`config.mk`:
```
export PLATFORM = ihp-sg13g2
export DESIGN_NAME = codec_acc_feed_sched
export DESIGN_NICKNAME = d
export VERILOG_FILES = /design/src/rtl/codec_acc_pkg.sv /design/src/rtl/codec_rr_arb2.sv /design/src/rtl/codec_acc_feed_sched.sv
export SDC_FILE = /design/constraint.sdc
export NUM_CORES = 1
export LEC_CHECK = 0
export ABC_AREA = 0
export ABC_CLOCK_PERIOD_IN_PS = 1520
export BUFFER_PORTS_ARGS = -buffer_cell sg13g2_buf_4
export CORE_UTILIZATION = 56
export CTS_CLUSTER_DIAMETER = 50
export CTS_CLUSTER_SIZE = 4
export DETAILED_ROUTE_END_ITERATION = 10
export GPL_TIMING_DRIVEN = 0
export PLACE_DENSITY = 0.9
export SLEW_MARGIN = 25
export SYNTH_ARGS = -nofsm -noshare
export SYNTH_HDL_FRONTEND = slang
export SYNTH_HIERARCHICAL = 1
export SYNTH_SLANG_ARGS = --single-unit
```
`constraint.sdc`:
```
create_clock -name clk -period 1.52 [get_ports clk]
set_input_delay 0.076 -clock clk [delete_from_list [all_inputs] [get_ports clk]]
set_output_delay 0.076 -clock clk [all_outputs]
set_load 0.02 [all_outputs]
```
`src/rtl/codec_acc_pkg.sv`:
```
// Shared types and constants for the codec-to-accelerator feed scheduler.
// Holds the scheduler state encoding and the saturating drop-count helper.
package codec_acc_pkg;

    localparam int DATA_W_DEF = 20;
    localparam int DROP_W     = 8;

    typedef enum logic [1:0] {
        ST_IDLE,
        ST_WAIT_ACK,
        ST_GAP
    } state_t;

    function automatic logic [DROP_W-1:0] sat_inc(input logic [DROP_W-1:0] v);
        return (&v) ? v : v + 1'b1;
    endfunction

endpackage

```
`src/rtl/codec_rr_arb2.sv`:
```
// Two-way round-robin arbiter for the codec feed scheduler.
// A lone requester wins; with both requesting, the one not granted last wins.
module codec_rr_arb2
    import codec_acc_pkg::*;
(
    input  logic [1:0] valid_i,
    input  logic       last_grant_i,
    output logic [1:0] grant_o
);

    // Pick the winner from the request pattern and the previous grant
    always_comb begin
        grant_o = valid_i;
        if (valid_i == 2'b11) begin
            grant_o = last_grant_i ? 2'b01 : 2'b10;
        end
    end

endmodule

```
`src/rtl/codec_acc_feed_sched.sv`:
```
// Shares the accelerator data port between two codec sample sources.
// Grants round-robin, holds the word until ack or timeout, then idles a gap.
module codec_acc_feed_sched
    import codec_acc_pkg::*;
#(
    parameter int DATA_W     = DATA_W_DEF,
    parameter int TIMEOUT    = 64,
    parameter int GAP_CYCLES = 2
) (
    input  logic              clk,
    input  logic              reset,
    input  logic              enable,
    input  logic [1:0]        req_valid,
    input  logic [DATA_W-1:0] req_data0,
    input  logic [DATA_W-1:0] req_data1,
    output logic [1:0]        req_ready,
    output logic [DATA_W-1:0] acc_data,
    output logic              acc_src,
    output logic              acc_valid,
    input  logic              acc_ack,
    output logic              timeout_err,
    input  logic              clear_err,
    output logic [DROP_W-1:0] drop_cnt
);

    localparam int WW = $clog2(TIMEOUT + 1);
    localparam int GW = $clog2(GAP_CYCLES + 2);
    localparam state_t AFTER_S = (GAP_CYCLES == 0) ? ST_IDLE : ST_GAP;

    state_t            state_q, state_d;
    logic [DATA_W-1:0] data_q, data_d;
    logic              src_q, src_d;
    logic              valid_q, valid_d;
    logic              last_q, last_d;
    logic [WW-1:0]     wcnt_q, wcnt_d;
    logic [GW-1:0]     gcnt_q, gcnt_d;
    logic              err_q, err_d;
    logic [DROP_W-1:0] drop_q, drop_d;
    logic [1:0]        grant;
    logic [1:0]        ready_c;
    logic              drop_ev;

    codec_rr_arb2 u_arb (
        .valid_i      (req_valid),
        .last_grant_i (last_q),
        .grant_o      (grant)
    );

    // Next-state, grant and error bookkeeping
    always_comb begin
        state_d = state_q;
        data_d  = data_q;
        src_d   = src_q;
        valid_d = valid_q;
        last_d  = last_q;
        wcnt_d  = wcnt_q;
        gcnt_d  = gcnt_q;
        err_d   = err_q;
        drop_d  = drop_q;
        ready_c = 2'b00;
        drop_ev = 1'b0;
        unique case (state_q)
            ST_IDLE: begin
                if (enable && (|req_valid)) begin
                    ready_c = grant;
                    data_d  = grant[1] ? req_data1 : req_data0;
                    src_d   = grant[1];
                    last_d  = grant[1];
                    valid_d = 1'b1;
                    wcnt_d  = '0;
                    state_d = ST_WAIT_ACK;
                end
            end
            ST_WAIT_ACK: begin
                if (acc_ack) begin
                    valid_d = 1'b0;
                    gcnt_d  = '0;
                    state_d = AFTER_S;
                end else if (wcnt_q == WW'(TIMEOUT - 1)) begin
                    valid_d = 1'b0;
                    drop_ev = 1'b1;
                    gcnt_d  = '0;
                    state_d = AFTER_S;
                end else begin
                    wcnt_d = wcnt_q + 1'b1;
                end
            end
            ST_GAP: begin
                if (gcnt_q == GW'(GAP_CYCLES - 1)) begin
                    state_d = ST_IDLE;
                end else begin
                    gcnt_d = gcnt_q + 1'b1;
                end
            end
            default: state_d = ST_IDLE;
        endcase
        if (drop_ev) begin
            err_d  = 1'b1;
            drop_d = clear_err ? DROP_W'(1) : sat_inc(drop_q);
        end else if (clear_err) begin
            err_d  = 1'b0;
            drop_d = '0;
        end
    end

    // State and datapath registers with synchronous reset
    always_ff @(posedge clk) begin
        if (reset) begin
            state_q <= ST_IDLE;
            data_q  <= '0;
            src_q   <= 1'b0;
            valid_q <= 1'b0;
            last_q  <= 1'b1;
            wcnt_q  <= '0;
            gcnt_q  <= '0;
            err_q   <= 1'b0;
            drop_q  <= '0;
        end else begin
            state_q <= state_d;
            data_q  <= data_d;
            src_q   <= src_d;
            valid_q <= valid_d;
            last_q  <= last_d;
            wcnt_q  <= wcnt_d;
            gcnt_q  <= gcnt_d;
            err_q   <= err_d;
            drop_q  <= drop_d;
        end
    end

    assign req_ready   = reset ? 2'b00 : ready_c;
    assign acc_data    = data_q;
    assign acc_src     = src_q;
    assign acc_valid   = valid_q;
    assign timeout_err = err_q;
    assign drop_cnt    = drop_q;

endmodule

```
`ihp-sg13g2_excerpts/config.mk`:
```
# Excerpt of ihp-sg13g2/config.mk
# The design's config.mk overrides what is set with ?=.
export DONT_USE_CELLS += \
sg13g2_lgcp_1 \
sg13g2_sighold \
sg13g2_slgcp_1 \
sg13g2_dfrbp_2
export CORE_MARGIN ?= 17.5
export PLACE_DENSITY ?= 0.65
export MIN_ROUTING_LAYER    ?= Metal2
export MAX_ROUTING_LAYER    ?= Metal5
```
`ihp-sg13g2_excerpts/tech.lef`:
```
# Excerpt of ihp-sg13g2/lef/sg13g2_tech.lef
LAYER Metal2
  TYPE ROUTING ;
  DIRECTION VERTICAL ;
  PITCH 0.48 ;
  WIDTH 0.20 ;
END Metal2
LAYER Metal3
  TYPE ROUTING ;
  DIRECTION HORIZONTAL ;
  PITCH 0.42 ;
  WIDTH 0.20 ;
END Metal3
LAYER Metal4
  TYPE ROUTING ;
  DIRECTION VERTICAL ;
  PITCH 0.48 ;
  WIDTH 0.20 ;
END Metal4
LAYER Metal5
  TYPE ROUTING ;
  DIRECTION HORIZONTAL ;
  PITCH 0.42 ;
  WIDTH 0.20 ;
END Metal5
# Excerpt of ihp-sg13g2/lef/sg13g2_stdcell.lef
SITE CoreSite
  CLASS CORE ;
  SIZE 0.48 BY 3.78 ;
END CoreSite
```
`ihp-sg13g2_excerpts/setRC.tcl`:
```
# Excerpt of ihp-sg13g2/setRC.tcl
# Resistance in kohm and capacitance in pF, per um of wire. Final timing uses extracted values instead.
set_layer_rc -layer Metal2 -resistance 2.53519E-03 -capacitance 1.69121E-04
set_layer_rc -layer Metal3 -resistance 1.54329E-03 -capacitance 1.82832E-04
set_layer_rc -layer Metal4 -resistance 6.31424E-04 -capacitance 1.66454E-04
set_layer_rc -layer Metal5 -resistance 6.84051E-04 -capacitance 8.57431E-05
set_wire_rc -signal -resistance 2.07259E-03 -capacitance 1.73072E-04
set_wire_rc -clock -resistance 2.48603E-03 -capacitance 1.44812E-04
```
`ihp-sg13g2_excerpts/cells.lib`:
```
/* Excerpt of the cell library that the flow read, with its values unchanged. Cells: for some kinds
   of gate, the type with the most total area after synthesis (run 1). Some cells of the worst setup
   path after synthesis (run 1) are included. Delay tables are given for some arcs of that path, cut
   to the rows and columns near its slews and loads. Of an arc's conditions, only those that set its
   delay on the path are kept. The other tables are samples, cut to their first index points. Other
   cells, attributes and tables are omitted. */
/* ihp-sg13g2/lib/sg13g2_stdcell_typ_1p20V_25C.lib */
library (sg13g2_stdcell_typ_1p20V_25C) {
  delay_model : table_lookup;
  capacitive_load_unit (1,pf);
  leakage_power_unit : "1pW";
  time_unit : "1ns";
  voltage_unit : "1V";
  nom_temperature : 25;
  nom_voltage : 1.2;
  operating_conditions (sg13g2_stdcell_typ_1p20V_25C) {
    process : 1;
    temperature : 25;
    voltage : 1.2;
  }
  lu_table_template (TIMING_DELAY_7x7ds1) {
    variable_1 : input_net_transition;
    variable_2 : total_output_net_capacitance;
  }
  power_lut_template (passive_POWER_7x1ds1) {
    variable_1 : input_transition_time;
  }
  cell (sg13g2_a21oi_1) {
    area : 9.072;
    cell_leakage_power : 114.477;
    pin (Y) {
      direction : "output";
      function : "!((A1*A2)+B1)";
    }
    pin (A1) {
      direction : "input";
      capacitance : 0.00301392;
      rise_capacitance : 0.00298592;
      fall_capacitance : 0.00304192;
    }
    pin (A2) {
      direction : "input";
      capacitance : 0.00304949;
      rise_capacitance : 0.00309582;
      fall_capacitance : 0.00300316;
    }
    pin (B1) {
      direction : "input";
      capacitance : 0.00287829;
      rise_capacitance : 0.0029488;
      fall_capacitance : 0.00280779;
    }
  }
  cell (sg13g2_buf_8) {
    area : 23.5872;
    pin (X) {
      direction : "output";
      function : "A";
      timing () {
        related_pin : "A";
        timing_sense : positive_unate;
        timing_type : combinational;
        cell_rise (TIMING_DELAY_7x7ds1) {
          index_1 ("0.3294, 0.6408");
          index_2 ("0.001, 0.1872, 0.312");
          values ( \
            "0.153844, 0.234287, 0.277558", \
            "0.202884, 0.292883, 0.335451" \
          );
        }
      }
    }
    pin (A) {
      direction : "input";
      capacitance : 0.00856578;
      rise_capacitance : 0.00870885;
      fall_capacitance : 0.00842272;
    }
  }
  cell (sg13g2_dfrbpq_1) {
    area : 48.9888;
    cell_leakage_power : 510.516;
    pin (Q) {
      direction : "output";
      function : "IQ";
      timing () {
        related_pin : "CLK";
        timing_sense : non_unate;
        timing_type : rising_edge;
        cell_fall (TIMING_DELAY_7x7ds1) {
          index_1 ("0.0186, 0.0966, 0.174");
          index_2 ("0.001, 0.0234, 0.039");
          values ( \
            "0.154285, 0.209118, 0.243731", \
            "0.191894, 0.246853, 0.281603", \
            "0.217177, 0.272107, 0.306819" \
          );
        }
      }
    }
    pin (CLK) {
      direction : "input";
      capacitance : 0.00276968;
      rise_capacitance : 0.00296935;
      fall_capacitance : 0.00253673;
      internal_power () {
        rise_power (passive_POWER_7x1ds1) {
          index_1 ("0.0186, 0.0966, 0.174");
          values ( \
            "0.0110468, 0.0106605, 0.0106869" \
          );
        }
      }
    }
    pin (D) {
      direction : "input";
      capacitance : 0.00141962;
      rise_capacitance : 0.00140953;
      fall_capacitance : 0.00142972;
    }
    pin (RESET_B) {
      direction : "input";
      capacitance : 0.00508666;
      rise_capacitance : 0.00509659;
      fall_capacitance : 0.00507838;
    }
    ff (IQ,IQN) {
      clear : "RESET_B'";
      clocked_on : "CLK";
      next_state : "D";
    }
  }
  cell (sg13g2_nand2_2) {
    area : 10.8864;
    pin (Y) {
      direction : "output";
      function : "!(A*B)";
      timing () {
        related_pin : "A";
        timing_sense : negative_unate;
        timing_type : combinational;
        cell_fall (TIMING_DELAY_7x7ds1) {
          index_1 ("0.0186, 0.0966");
          index_2 ("0.001, 0.0468, 0.078");
          values ( \
            "0.027759, 0.128487, 0.194985", \
            "0.0486642, 0.169885, 0.237191" \
          );
        }
      }
    }
    pin (A) {
      direction : "input";
      capacitance : 0.00559162;
      rise_capacitance : 0.00568422;
      fall_capacitance : 0.00549903;
    }
    pin (B) {
      direction : "input";
      capacitance : 0.00571313;
      rise_capacitance : 0.00595231;
      fall_capacitance : 0.00547395;
    }
  }
  cell (sg13g2_nor2_1) {
    area : 7.2576;
    cell_leakage_power : 82.9235;
    pin (Y) {
      direction : "output";
      function : "!(A+B)";
      timing () {
        related_pin : "B";
        timing_sense : negative_unate;
        timing_type : combinational;
        cell_fall (TIMING_DELAY_7x7ds1) {
          index_1 ("0.0186, 0.0966, 0.174");
          index_2 ("0.001, 0.0234");
          values ( \
            "0.0219387, 0.0737406", \
            "0.0431965, 0.119781", \
            "0.0545436, 0.154157" \
          );
        }
      }
    }
    pin (A) {
      direction : "input";
      capacitance : 0.00304068;
      rise_capacitance : 0.00301218;
      fall_capacitance : 0.00306918;
    }
    pin (B) {
      direction : "input";
      capacitance : 0.00291906;
      rise_capacitance : 0.00299277;
      fall_capacitance : 0.00284534;
    }
  }
  cell (sg13g2_o21ai_1) {
    area : 9.072;
    cell_leakage_power : 126.64;
    pin (Y) {
      direction : "output";
      function : "!((A1+A2)*B1)";
      timing () {
        related_pin : "B1";
        timing_sense : negative_unate;
        timing_type : combinational;
        when : "(!A1 * A2)";
        cell_rise (TIMING_DELAY_7x7ds1) {
          index_1 ("0.0186, 0.0966");
          index_2 ("0.001, 0.0234");
          values ( \
            "0.0262113, 0.103863", \
            "0.049992, 0.147256" \
          );
        }
      }
    }
    pin (A1) {
      direction : "input";
      capacitance : 0.00337155;
      rise_capacitance : 0.00346418;
      fall_capacitance : 0.00327892;
    }
    pin (A2) {
      direction : "input";
      capacitance : 0.0033406;
      rise_capacitance : 0.00352754;
      fall_capacitance : 0.00315366;
    }
    pin (B1) {
      direction : "input";
      capacitance : 0.00320963;
      rise_capacitance : 0.00329962;
      fall_capacitance : 0.00311964;
    }
  }
}
```
Cells and area after synthesis (run 1), for the excerpt's cell types
{"cell_type": "dfrbpq_1", "count": 43, "total_area_um2": 2106.5}
{"cell_type": "a21oi_1", "count": 31, "total_area_um2": 281.2}
{"cell_type": "nor2_1", "count": 34, "total_area_um2": 246.8}
{"cell_type": "o21ai_1", "count": 27, "total_area_um2": 244.9}
{"cell_type": "nand2_2", "count": 10, "total_area_um2": 108.9}
{"cell_type": "buf_8", "count": 4, "total_area_um2": 94.3}
{"cell_type": "types not in the excerpt (26)", "count": 119, "total_area_um2": 1159.4}
{"cell_type": "all cells", "count": 268, "total_area_um2": 4242.0}

Slew, load and delay along the worst setup path after synthesis (run 1)
No wires, ideal clock.
{"block": "synth_path_start", "path_type": "flip-flop to flip-flop", "launch_clk_at_ns": 0.0000}
{"cell_type": "dfrbpq_1", "pins": "CLK to Q", "edge_in_out": "rise to fall", "input_slew_ns": 0.0000, "fanout": 5, "load_cap_pF": 0.0157, "cell_delay_ns": 0.1812}
{"cell_type": "nor4_2", "pins": "A to Y", "edge_in_out": "fall to rise", "input_slew_ns": 0.0566, "fanout": 7, "load_cap_pF": 0.0465, "cell_delay_ns": 0.3972}
{"cell_type": "buf_8", "pins": "A to X", "edge_in_out": "rise to rise", "input_slew_ns": 0.4410, "fanout": 10, "load_cap_pF": 0.0571, "cell_delay_ns": 0.1967}
{"cell_type": "nand2_2", "pins": "A to Y", "edge_in_out": "rise to fall", "input_slew_ns": 0.0575, "fanout": 1, "load_cap_pF": 0.0031, "cell_delay_ns": 0.0433}
{"cell_type": "o21ai_1", "pins": "B1 to Y", "edge_in_out": "fall to rise", "input_slew_ns": 0.0297, "fanout": 1, "load_cap_pF": 0.0030, "cell_delay_ns": 0.0367}
{"cell_type": "nor2_1", "pins": "B to Y", "edge_in_out": "rise to fall", "input_slew_ns": 0.0709, "fanout": 1, "load_cap_pF": 0.0014, "cell_delay_ns": 0.0375}
{"block": "synth_capture", "arrival_time_ns": 0.8927, "required_time_ns": 1.3962, "setup_slack_ns": 0.5035}

==> reports/metrics.cfg, run 1 <==
[critical_path]
required_ps=1440
reg2reg_depth=5
path_class=reg -> out
cp.arrival_ps=1180
critPathMaxFanout=8
setup.worst_path.end_class=output port
startpoint_type=flop

[floorplanning]
dieArea_sq_mm=0.01489
die_y_um=122.0
ios=80
core_area_sq_mm=0.007185
initial_core_util=0.5904
fp.dieW_um=122.0
row_count=22
well_tap_count=0

[pwr]
pwr-share-seq=0.651
switchingPower_uw=472.7
max-vdd-ir-drop_mv=3.258
power_frac_clock=0.195
power_leakage_uw=0.1203
internal_power_uw=2023
power_frac_comb=0.154
p_sw_frac=0.1894
power_density_mw_per_mm2=419.1

[synth]
synth-seq-cells=43
synth_cell_type_count=32
netlist_area_sq_mm=0.004242
ys_warn_count=4
synthCells=268
syn_avg_cell_area_sq_um=15.83
ys.flop_type=dfrbpq_1
ys_seq_area_frac=0.4966

[place]
portBuffers=78
dp_cells=399
dpl_worst_slack_ps=105.0
dp_hpwl_um=7822
gp_congestion=0.4824

[clock_network]
ctsHoldBuffers=0
clockBufferDepth=2
path_clk_slew_ps=50
htree_levels=3
cts_made_buffers=9
clk_latency_ps=240
cts_resized=0
numClockSinks=43
cts_tree=done
clockRootBuffer=buf_4

[timing]
setup_viol=0
fin_ws_ps=264.7
finalHoldViolations=0
setup-tns-final_ps=0
drv_fanout=0
final.min_clock_period_ps=1255
finalCritPeriodShare=0.8259
slew_headroom=0.9031
slew_violations=0
rsz0062_at_grt=false
timing.fmax_mhz=796.6
fin_worst_skew_ps=8.485
worstMarginPinSlew_ps=243.0

[global_route]
gr-usage-all-layers=0.08965
grt_pass1_vias=2165
grt_max_degree=9
grt.overflow.total=0
grt_pass1_wl_um=14480
antenna_found_initial=0

[cells_and_area]
synthToLayoutAreaGrowth_pct=40.38
drive_gt1_frac=0.2740
n_antenna_cell=0
final_nets=460
instances_no_fill=416

[routing]
drt-total-wl_um=9405
first_pass_iters=4
drc=0
drt_iter0_markers=108
drt-wirelength-per-cell_um=22.61
routed_via_density=5.361
via_count=2230
drtAntennaViolNets=0

[min_path]
min_path_type=in -> reg
hold_depth=4

[outcome]
run_status=completed

[run]
maxCapViolCount=0

## power groups by stage
stage	clock network [uW]	logic [uW]	registers (uW)
floorplan	0	170	1670
global placement	0	360	1640
detailed placement	0	379	1640
CTS	495	380	1620
global route	538	422	1630
finish	486	385	1620
## state kept, by name, summed over array words and instances (netlist names)
register,cells
acc_src,1
timeout_err,1
acc_valid,1
last_q,1
wcnt_q,7
acc_data,20
gcnt_q,2
drop_cnt,8
state_q,2
## final timing paths
path                            startpoint           end  slack [ps]
worst max register to register   wcnt_q[0]   drop_cnt[5]         330
worst min register to register   gcnt_q[1]     gcnt_q[1]         300
worst min-delay path             clear_err   timeout_err          90
worst max-delay path                last_q  req_ready[1]         260
## cell type report
| cell class | count | area, sq um |
|---|---|---|
| flip-flops and latches | 43 | 2107 |
| multi-input cells | 203 | 1911 |
| repair buffers | 92 | 1250 |
| fillers | 298 | 1230 |
| tie cells | 43 | 312.1 |
| plain buffers | 14 | 174.2 |
| clock buffers | 9 | 130.6 |
| inverters | 7 | 43.55 |
| clock inverters | 5 | 27.22 |
## critical path: stages, from the launching register on
cell and delay, ps:
dfrbpq_1 200, a21oi_1 70, buf_1 140, buf_4 130, buf_1 170, and2_1 130
buf_4 100
## stage by stage
step	hold WS, ps	total power (uW)	util	area [sq um]
finish	89.02	2495	0.8288	5955
detailed placement	285.5	2022	0.8015	5759
global route	87.66	2587	0.8288	5955
CTS	78.36	2498	0.8235	5917
floorplan	225.1	1836	-	4547
global placement	270.7	1999	0.7904	5679
## Yosys cell counts (all sizes together), types with 2 or more instances
master	count	area, sq um
nor2b	25	226.8
inv	7	43.55
and3	3	38.10
nor4	2	43.55
buf	14	174.2
and4	3	43.55
nand2b	5	45.36
nor2	37	279.4
nand2	28	239.5
xor2	5	72.58
nand4	7	76.20
dfrbpq	43	2107
and2	9	83.46
or4	2	30.84
nor3	6	61.69
nand3	5	45.36
o21ai	27	244.9
a21oi	33	310.3
or2	2	18.14
nand3b	2	25.40
## timing repair
item / in CTS / in global routing
setup buffers: 0 / 3
setup endpoints to repair: 0 / 2
hold endpoints to repair: 0 / 0
## cells by family after synthesis
kind of cell	Yosys count	synth area share
AO/OA/AOI/OAI	62	0.1369
XOR/XNOR	5	0.01711
buffers and inverters	21	0.05133
flip-flops	43	0.4966
other	1	0.001711
AND/OR/NAND/NOR	136	0.2964
## metal layers
| layer | GRT usage | vias up | routed length, um |
|---|---|---|---|
| Metal2 | 0.2576 | 957 | 5580 |
| Metal4 | 0 | 2 | 365 |
| Metal5 | 0 | - | 16 |
| Metal3 | 0.1178 | 79 | 3443 |
| Metal1 | - | 1192 | - |
## placed cells by master (no fill, tap or decap), drive strengths merged, types with 6 or more instances in the layout
cell,n
nor2b,25
nand2,28
tiehi,43
nor2,37
a21oi,33
buf,115
nand4,7
nor3,6
dfrbpq,43
inv,12
o21ai,27
and2,9
No activity file was read; power rests on OpenSTA's default activity.
==> run 2, diff against run 1 <==
--- a/config.mk
+++ b/config.mk
@@ -6,14 +6,14 @@
 export NUM_CORES = 1
 export LEC_CHECK = 0
 export ABC_AREA = 0
-export ABC_CLOCK_PERIOD_IN_PS = 1520
+export ABC_CLOCK_PERIOD_IN_PS = 1200
 export BUFFER_PORTS_ARGS = -buffer_cell sg13g2_buf_4
-export CORE_UTILIZATION = 56
+export CORE_UTILIZATION = 52
 export CTS_CLUSTER_DIAMETER = 50
 export CTS_CLUSTER_SIZE = 4
 export DETAILED_ROUTE_END_ITERATION = 10
 export GPL_TIMING_DRIVEN = 0
-export PLACE_DENSITY = 0.9
+export PLACE_DENSITY = 0.84
 export SLEW_MARGIN = 25
 export SYNTH_ARGS = -nofsm -noshare
 export SYNTH_HDL_FRONTEND = slang
==> constraint.sdc (replaced) <==
create_clock -name clk -period 1.2 [get_ports clk]
set_input_delay 0.06 -clock clk [delete_from_list [all_inputs] [get_ports clk]]
set_output_delay 0.06 -clock clk [all_outputs]
set_load 0.02 [all_outputs]
==> run 2 against run 1 <==
Highest routed layer is now Metal4. Via count rose by 0.76%. Clock skew about the same. Design area up 2.1%. Die area up 5.5%. Critical endpoint is now drop_cnt[7]. Flip-flop and latch count stayed put. Power up 27%. Non-clock buffer count rose by 13. Clock power rose by 28%. Combinational power increased by 28%. Cell count is 3.1% higher.
==> reports/metrics.cfg, run 2 (synthesis results as in run 1) <==
[clock_network]
cts_tree=done
clockRootBuffer=buf_4
ctsHoldBuffers=0
cts_made_buffers=9
htree_levels=3
clk_latency_ps=230
clockBufferDepth=2
path_clk_slew_ps=50
numClockSinks=43

[routing]
metal2_length_um=5390
drt-wirelength-per-cell_um=21.44
first_pass_iters=4
drc=0
routed_via_density=5.238
drt_iter0_markers=83
via_count=2247
drt-total-wl_um=9196
metal3_length_um=3553
drtAntennaViolNets=0
wl_metal4_um=252

[critical_path]
cp.arrival_ps=1250
required_ps=1310
crit_chain=nand3_1 -> buf_1 -> or2_1 -> nor4_2 -> buf_2 -> a21oi_1 -> nor2_1
startpoint_type=flop
slowest_delay_ps=220
critPathMaxFanout=6
cp_slowest_cell=dfrbpq_2
setup.worst_path.end_class=flop
path_class=reg -> reg

[timing]
final.min_clock_period_ps=1147
slew_headroom=0.9056
timing.fmax_mhz=871.6
drv_fanout=0
setup-tns-final_ps=0
finalHoldViolations=0
fin_ws_ps=52.73
fin_worst_skew_ps=8.855
slew_violations=0
worstMarginPinSlew_ps=236.6
setup_viol=0
finalCritPeriodShare=0.9561

[cells_and_area]
instances_no_fill=429
final_common_cell=buf_4
layout_common_cells=89 x buf_4, 43 x tiehi, 38 x dfrbpq_1
n_antenna_cell=0
final_nets=473
drive_gt1_frac=0.2960
largest_reg_flops=20
synthToLayoutAreaGrowth_pct=43.37

[global_route]
antenna_found_initial=0
grt_pass1_wl_um=14100
grt_util_metal3=0.1116
grt_max_degree=9
metal4_usage=0
metal2_usage=0.2280
gr-usage-all-layers=0.08106
grt.overflow.total=0
grt_pass1_vias=2197
grt.busiest_layer=Metal2

[floorplanning]
well_tap_count=0
ios=80
fp.dieW_um=125.3
row_count=23
initial_core_util=0.5436
die_y_um=125.3
core_area_sq_mm=0.007804
dieArea_sq_mm=0.01571

[pwr]
max-vdd-ir-drop_mv=3.973
power_density_mw_per_mm2=521.4
power_leakage_uw=0.1515

[run]
maxCapViolCount=0

[outcome]
run_status=completed

[place]
dp_hpwl_um=7325
dpl_worst_slack_ps=-190.7
portBuffers=78
gp_congestion=0.4570
dp_cells=399

[min_path]
min_path_type=in -> reg

==> run 2: critical path: cells and delay by family (launching register included) <==
family,cells,cell delay [ps]
AND/OR/NAND/NOR,4,500
buffers and inverters,2,240
flip-flops,1,220
AO/OA/AOI/OAI,1,70
==> run 2: worst paths after layout <==
path              from          end  slack (ps)  depth (start not counted)
max          wcnt_q[0]  drop_cnt[7]          50                          7
min          clear_err  timeout_err          60                          4
max reg2reg  wcnt_q[0]  drop_cnt[7]          50                          7
min reg2reg  gcnt_q[1]    gcnt_q[1]         300                          2
==> run 2: cell type report <==
cell class	instances	area, sq um
plain buffers	14	176.0
inverters	7	43.55
flip-flops and latches	43	2116
clock buffers	9	130.6
fillers	346	1722
repair buffers	105	1361
multi-input cells	203	1916
tie cells	43	312.1
clock inverters	5	27.22
==> run 2: power by group <==
| group | switching (uW) | internal (uW) |
|---|---|---|
| logic | 237 | 254 |
| clock network | 336 | 288 |
| registers | 29.7 | 2030 |
| total | 603 | 2570 |
==> run 2: per-layer routing <==
metal,vias to the layer above,share of wire
Metal5,-,0
Metal4,0,0.027
Metal3,40,0.39
Metal2,987,0.59
Metal1,1220,-
==> run 2: per-stage QoR <==
step	instance area (sq um)	util	hold slack [ps]	power, uW
floorplan	4547	-	209.1	2325
global placement	5679	0.7277	273.1	2535
detailed placement	5759	0.7380	285.0	2556
CTS	5948	0.7621	59.90	3171
global route	6082	0.7794	58.97	3298
finish	6082	0.7794	55.87	3171
==> run 2: repair_timing <==
action / 4_1_cts / 5_1_grt
hold endpoints to repair: 0 / 0
setup endpoints to repair: 19 / 19
setup buffers: 2 / 14
cloned: 0 / 0
pin swaps: 1 / 8
gates resized for setup: 0 / 13
==> run 3, diff against run 2 <==
--- a/config.mk
+++ b/config.mk
@@ -5,15 +5,14 @@
 export SDC_FILE = /design/constraint.sdc
 export NUM_CORES = 1
 export LEC_CHECK = 0
-export ABC_AREA = 0
+export ABC_AREA = 1
 export ABC_CLOCK_PERIOD_IN_PS = 1200
 export BUFFER_PORTS_ARGS = -buffer_cell sg13g2_buf_4
-export CORE_UTILIZATION = 52
+export CORE_UTILIZATION = 29
 export CTS_CLUSTER_DIAMETER = 50
 export CTS_CLUSTER_SIZE = 4
 export DETAILED_ROUTE_END_ITERATION = 10
 export GPL_TIMING_DRIVEN = 0
-export PLACE_DENSITY = 0.84
 export SLEW_MARGIN = 25
 export SYNTH_ARGS = -nofsm -noshare
 export SYNTH_HDL_FRONTEND = slang
==> run 3 against run 2 <==
Die area is 49% higher. Wire length is 2.8% higher. Global-route usage is 2.4 points lower. Critical path depth is 2 higher. Synthesized cell count stayed put. Combinational power is 4.5% lower. Design area is 2.3% lower.
==> reports/metrics.cfg, run 3 <==
[global_route]
metal4_usage=0
grt.overflow.total=0
metal2_usage=0.1413
antenna_found_initial=0
grt_util_metal3=0.09235
gr-usage-all-layers=0.05698
grt_max_degree=9
grt_pass1_wl_um=14980
grt_pass1_vias=2300
grt.busiest_layer=Metal2

[timing]
drv_fanout=0
slew_headroom=0.9247
worstMarginPinSlew_ps=188.8
timing.fmax_mhz=891.6
setup-tns-final_ps=0
hold_slack_ps=32.47
finalHoldViolations=0
slew_violations=0
fin_worst_skew_ps=7.541
finalCritPeriodShare=0.9346
fin_ws_ps=78.46
setup_viol=0
rsz0062_at_grt=true
final.min_clock_period_ps=1122

[cells_and_area]
final_common_cell=buf_4
layout_common_cells=89 x buf_4, 56 x a21oi_1, 43 x tiehi
final_nets=470
drive_gt1_frac=0.2911
synthToLayoutAreaGrowth_pct=46.71
largest_reg_flops=20
n_antenna_cell=0

[synth]
synth_cell_type_count=23
synth-seq-cells=43
ys_seq_area_frac=0.5199
ys_warn_count=4
synth_most_common_cell=a21oi_1
synth_area_leader_cell=dfrbpq_1
ys.flop_type=dfrbpq_1
synthCells=268
ys_top_cells_by_count=56 x a21oi_1, 43 x dfrbpq_1, 27 x o21ai_1, 24 x nor2b_1, 23 x nand2_1
synth_top_cell_area_share=0.5199
netlist_area_sq_mm=0.004052
syn_avg_cell_area_sq_um=15.12
synth.area.top_cells=dfrbpq_1 52%, a21oi_1 13%, o21ai_1 6.0%, nor2b_1 5.4%, nand2_1 4.1%

[clock_network]
htree_levels=3
clockRootBuffer=buf_4
path_clk_slew_ps=50
numClockSinks=43
clk_latency_ps=230
cts_tree=done
cts_made_buffers=9
ctsHoldBuffers=0
clockBufferDepth=2

[floorplanning]
row_count=30
core_area_sq_mm=0.01334
initial_core_util=0.3038
ios=80
dieArea_sq_mm=0.02347
die_y_um=153.2
well_tap_count=0
fp.dieW_um=153.2

[pwr]
power_density_mw_per_mm2=532.1
power_leakage_uw=0.4984
max-vdd-ir-drop_mv=7.805

[routing]
drt_iter0_markers=81
via_count=2104
drt-wirelength-per-cell_um=22.20
drtAntennaViolNets=0
drt-total-wl_um=9457
drc=0
routed_via_density=4.939
first_pass_iters=4

[place]
dp_hpwl_um=7597
dpl_worst_slack_ps=-133.1
gp_congestion=0.5486
portBuffers=78

[critical_path]
startpoint_type=flop
cp.arrival_ps=1220
critPathMaxFanout=7
required_ps=1300
setup.worst_path.end_class=flop
path_class=reg -> reg

[min_path]
min_path_type=in -> reg

[outcome]
run_status=completed

[run]
maxCapViolCount=0

-- run 3: where the power goes --
part | internal, uW | switching, uW | total [uW]
combinational | 237 | 232 | 469
sequential | 2030 | 32.1 | 2060
clock | 288 | 340 | 629
total | 2560 | 605 | 3160
-- run 3: layer usage --
metal / up-vias / wire length [um]
Metal5: - / 0
Metal4: 0 / 44
Metal3: 14 / 4128
Metal2: 893 / 5284
Metal1: 1197 / -
-- run 3: worst paths after layout --
path | start | to | slack [ps] | depth (start not counted)
setup / recovery | wcnt_q[1] | wcnt_q[5] | 80 | 9
hold / removal | clear_err | drop_cnt[7] | 30 | 4
setup reg to reg | wcnt_q[1] | wcnt_q[5] | 80 | 9
hold reg to reg | wcnt_q[6] | wcnt_q[6] | 280 | 2
-- run 3: cell families after synthesis --
| family | Yosys count | share of synthesized area |
|---|---|---|
| and+or+nand+nor | 98 | 0.2091 |
| xor gates and xnor gates | 6 | 0.02150 |
| AOI/OAI and AO/OA | 85 | 0.1926 |
| DFF | 43 | 0.5199 |
| buffers and inverters | 35 | 0.05508 |
| other | 1 | 0.001791 |
-- run 3: final cells by class --
cell class / count / area [sq um]
buffer: 14 / 119.8
clock buffer: 9 / 130.6
sequential: 43 / 2116
timing repair buffer: 102 / 1384
tie: 43 / 312.1
multi-input combinational: 189 / 1733
inverter: 21 / 121.6
fill: 820 / 7392
clock inverter: 5 / 27.22
-- run 3: through the flow --
step                      power (uW)  instance area, sq um  utilization  cells
after floorplan                 2291                  4356            -    310
after global placement          2504                  5489       0.4116    388
after detailed placement        2530                  5576       0.4181    400
after CTS                       3181                  5851       0.4388    420
after global routing            3301                  5944       0.4457    426
final                           3163                  5944       0.4457    426
-- run 3: what timing repair did --
action | in CTS | in global routing
pin swaps | 4 | 6
gates resized for setup | 9 | 15
setup buffers | 6 | 6
setup endpoints to repair | 27 | 34
-- run 3: critical path: stages (launching register included) --
cell and delay [ps]:
dfrbpq_1 200, nand2_2 70, nor3_2 90, nand4_1 110, buf_4 120, nand2_2 50
nand2_2 110, o21ai_1 80, nand2_1 90, nor2_1 70
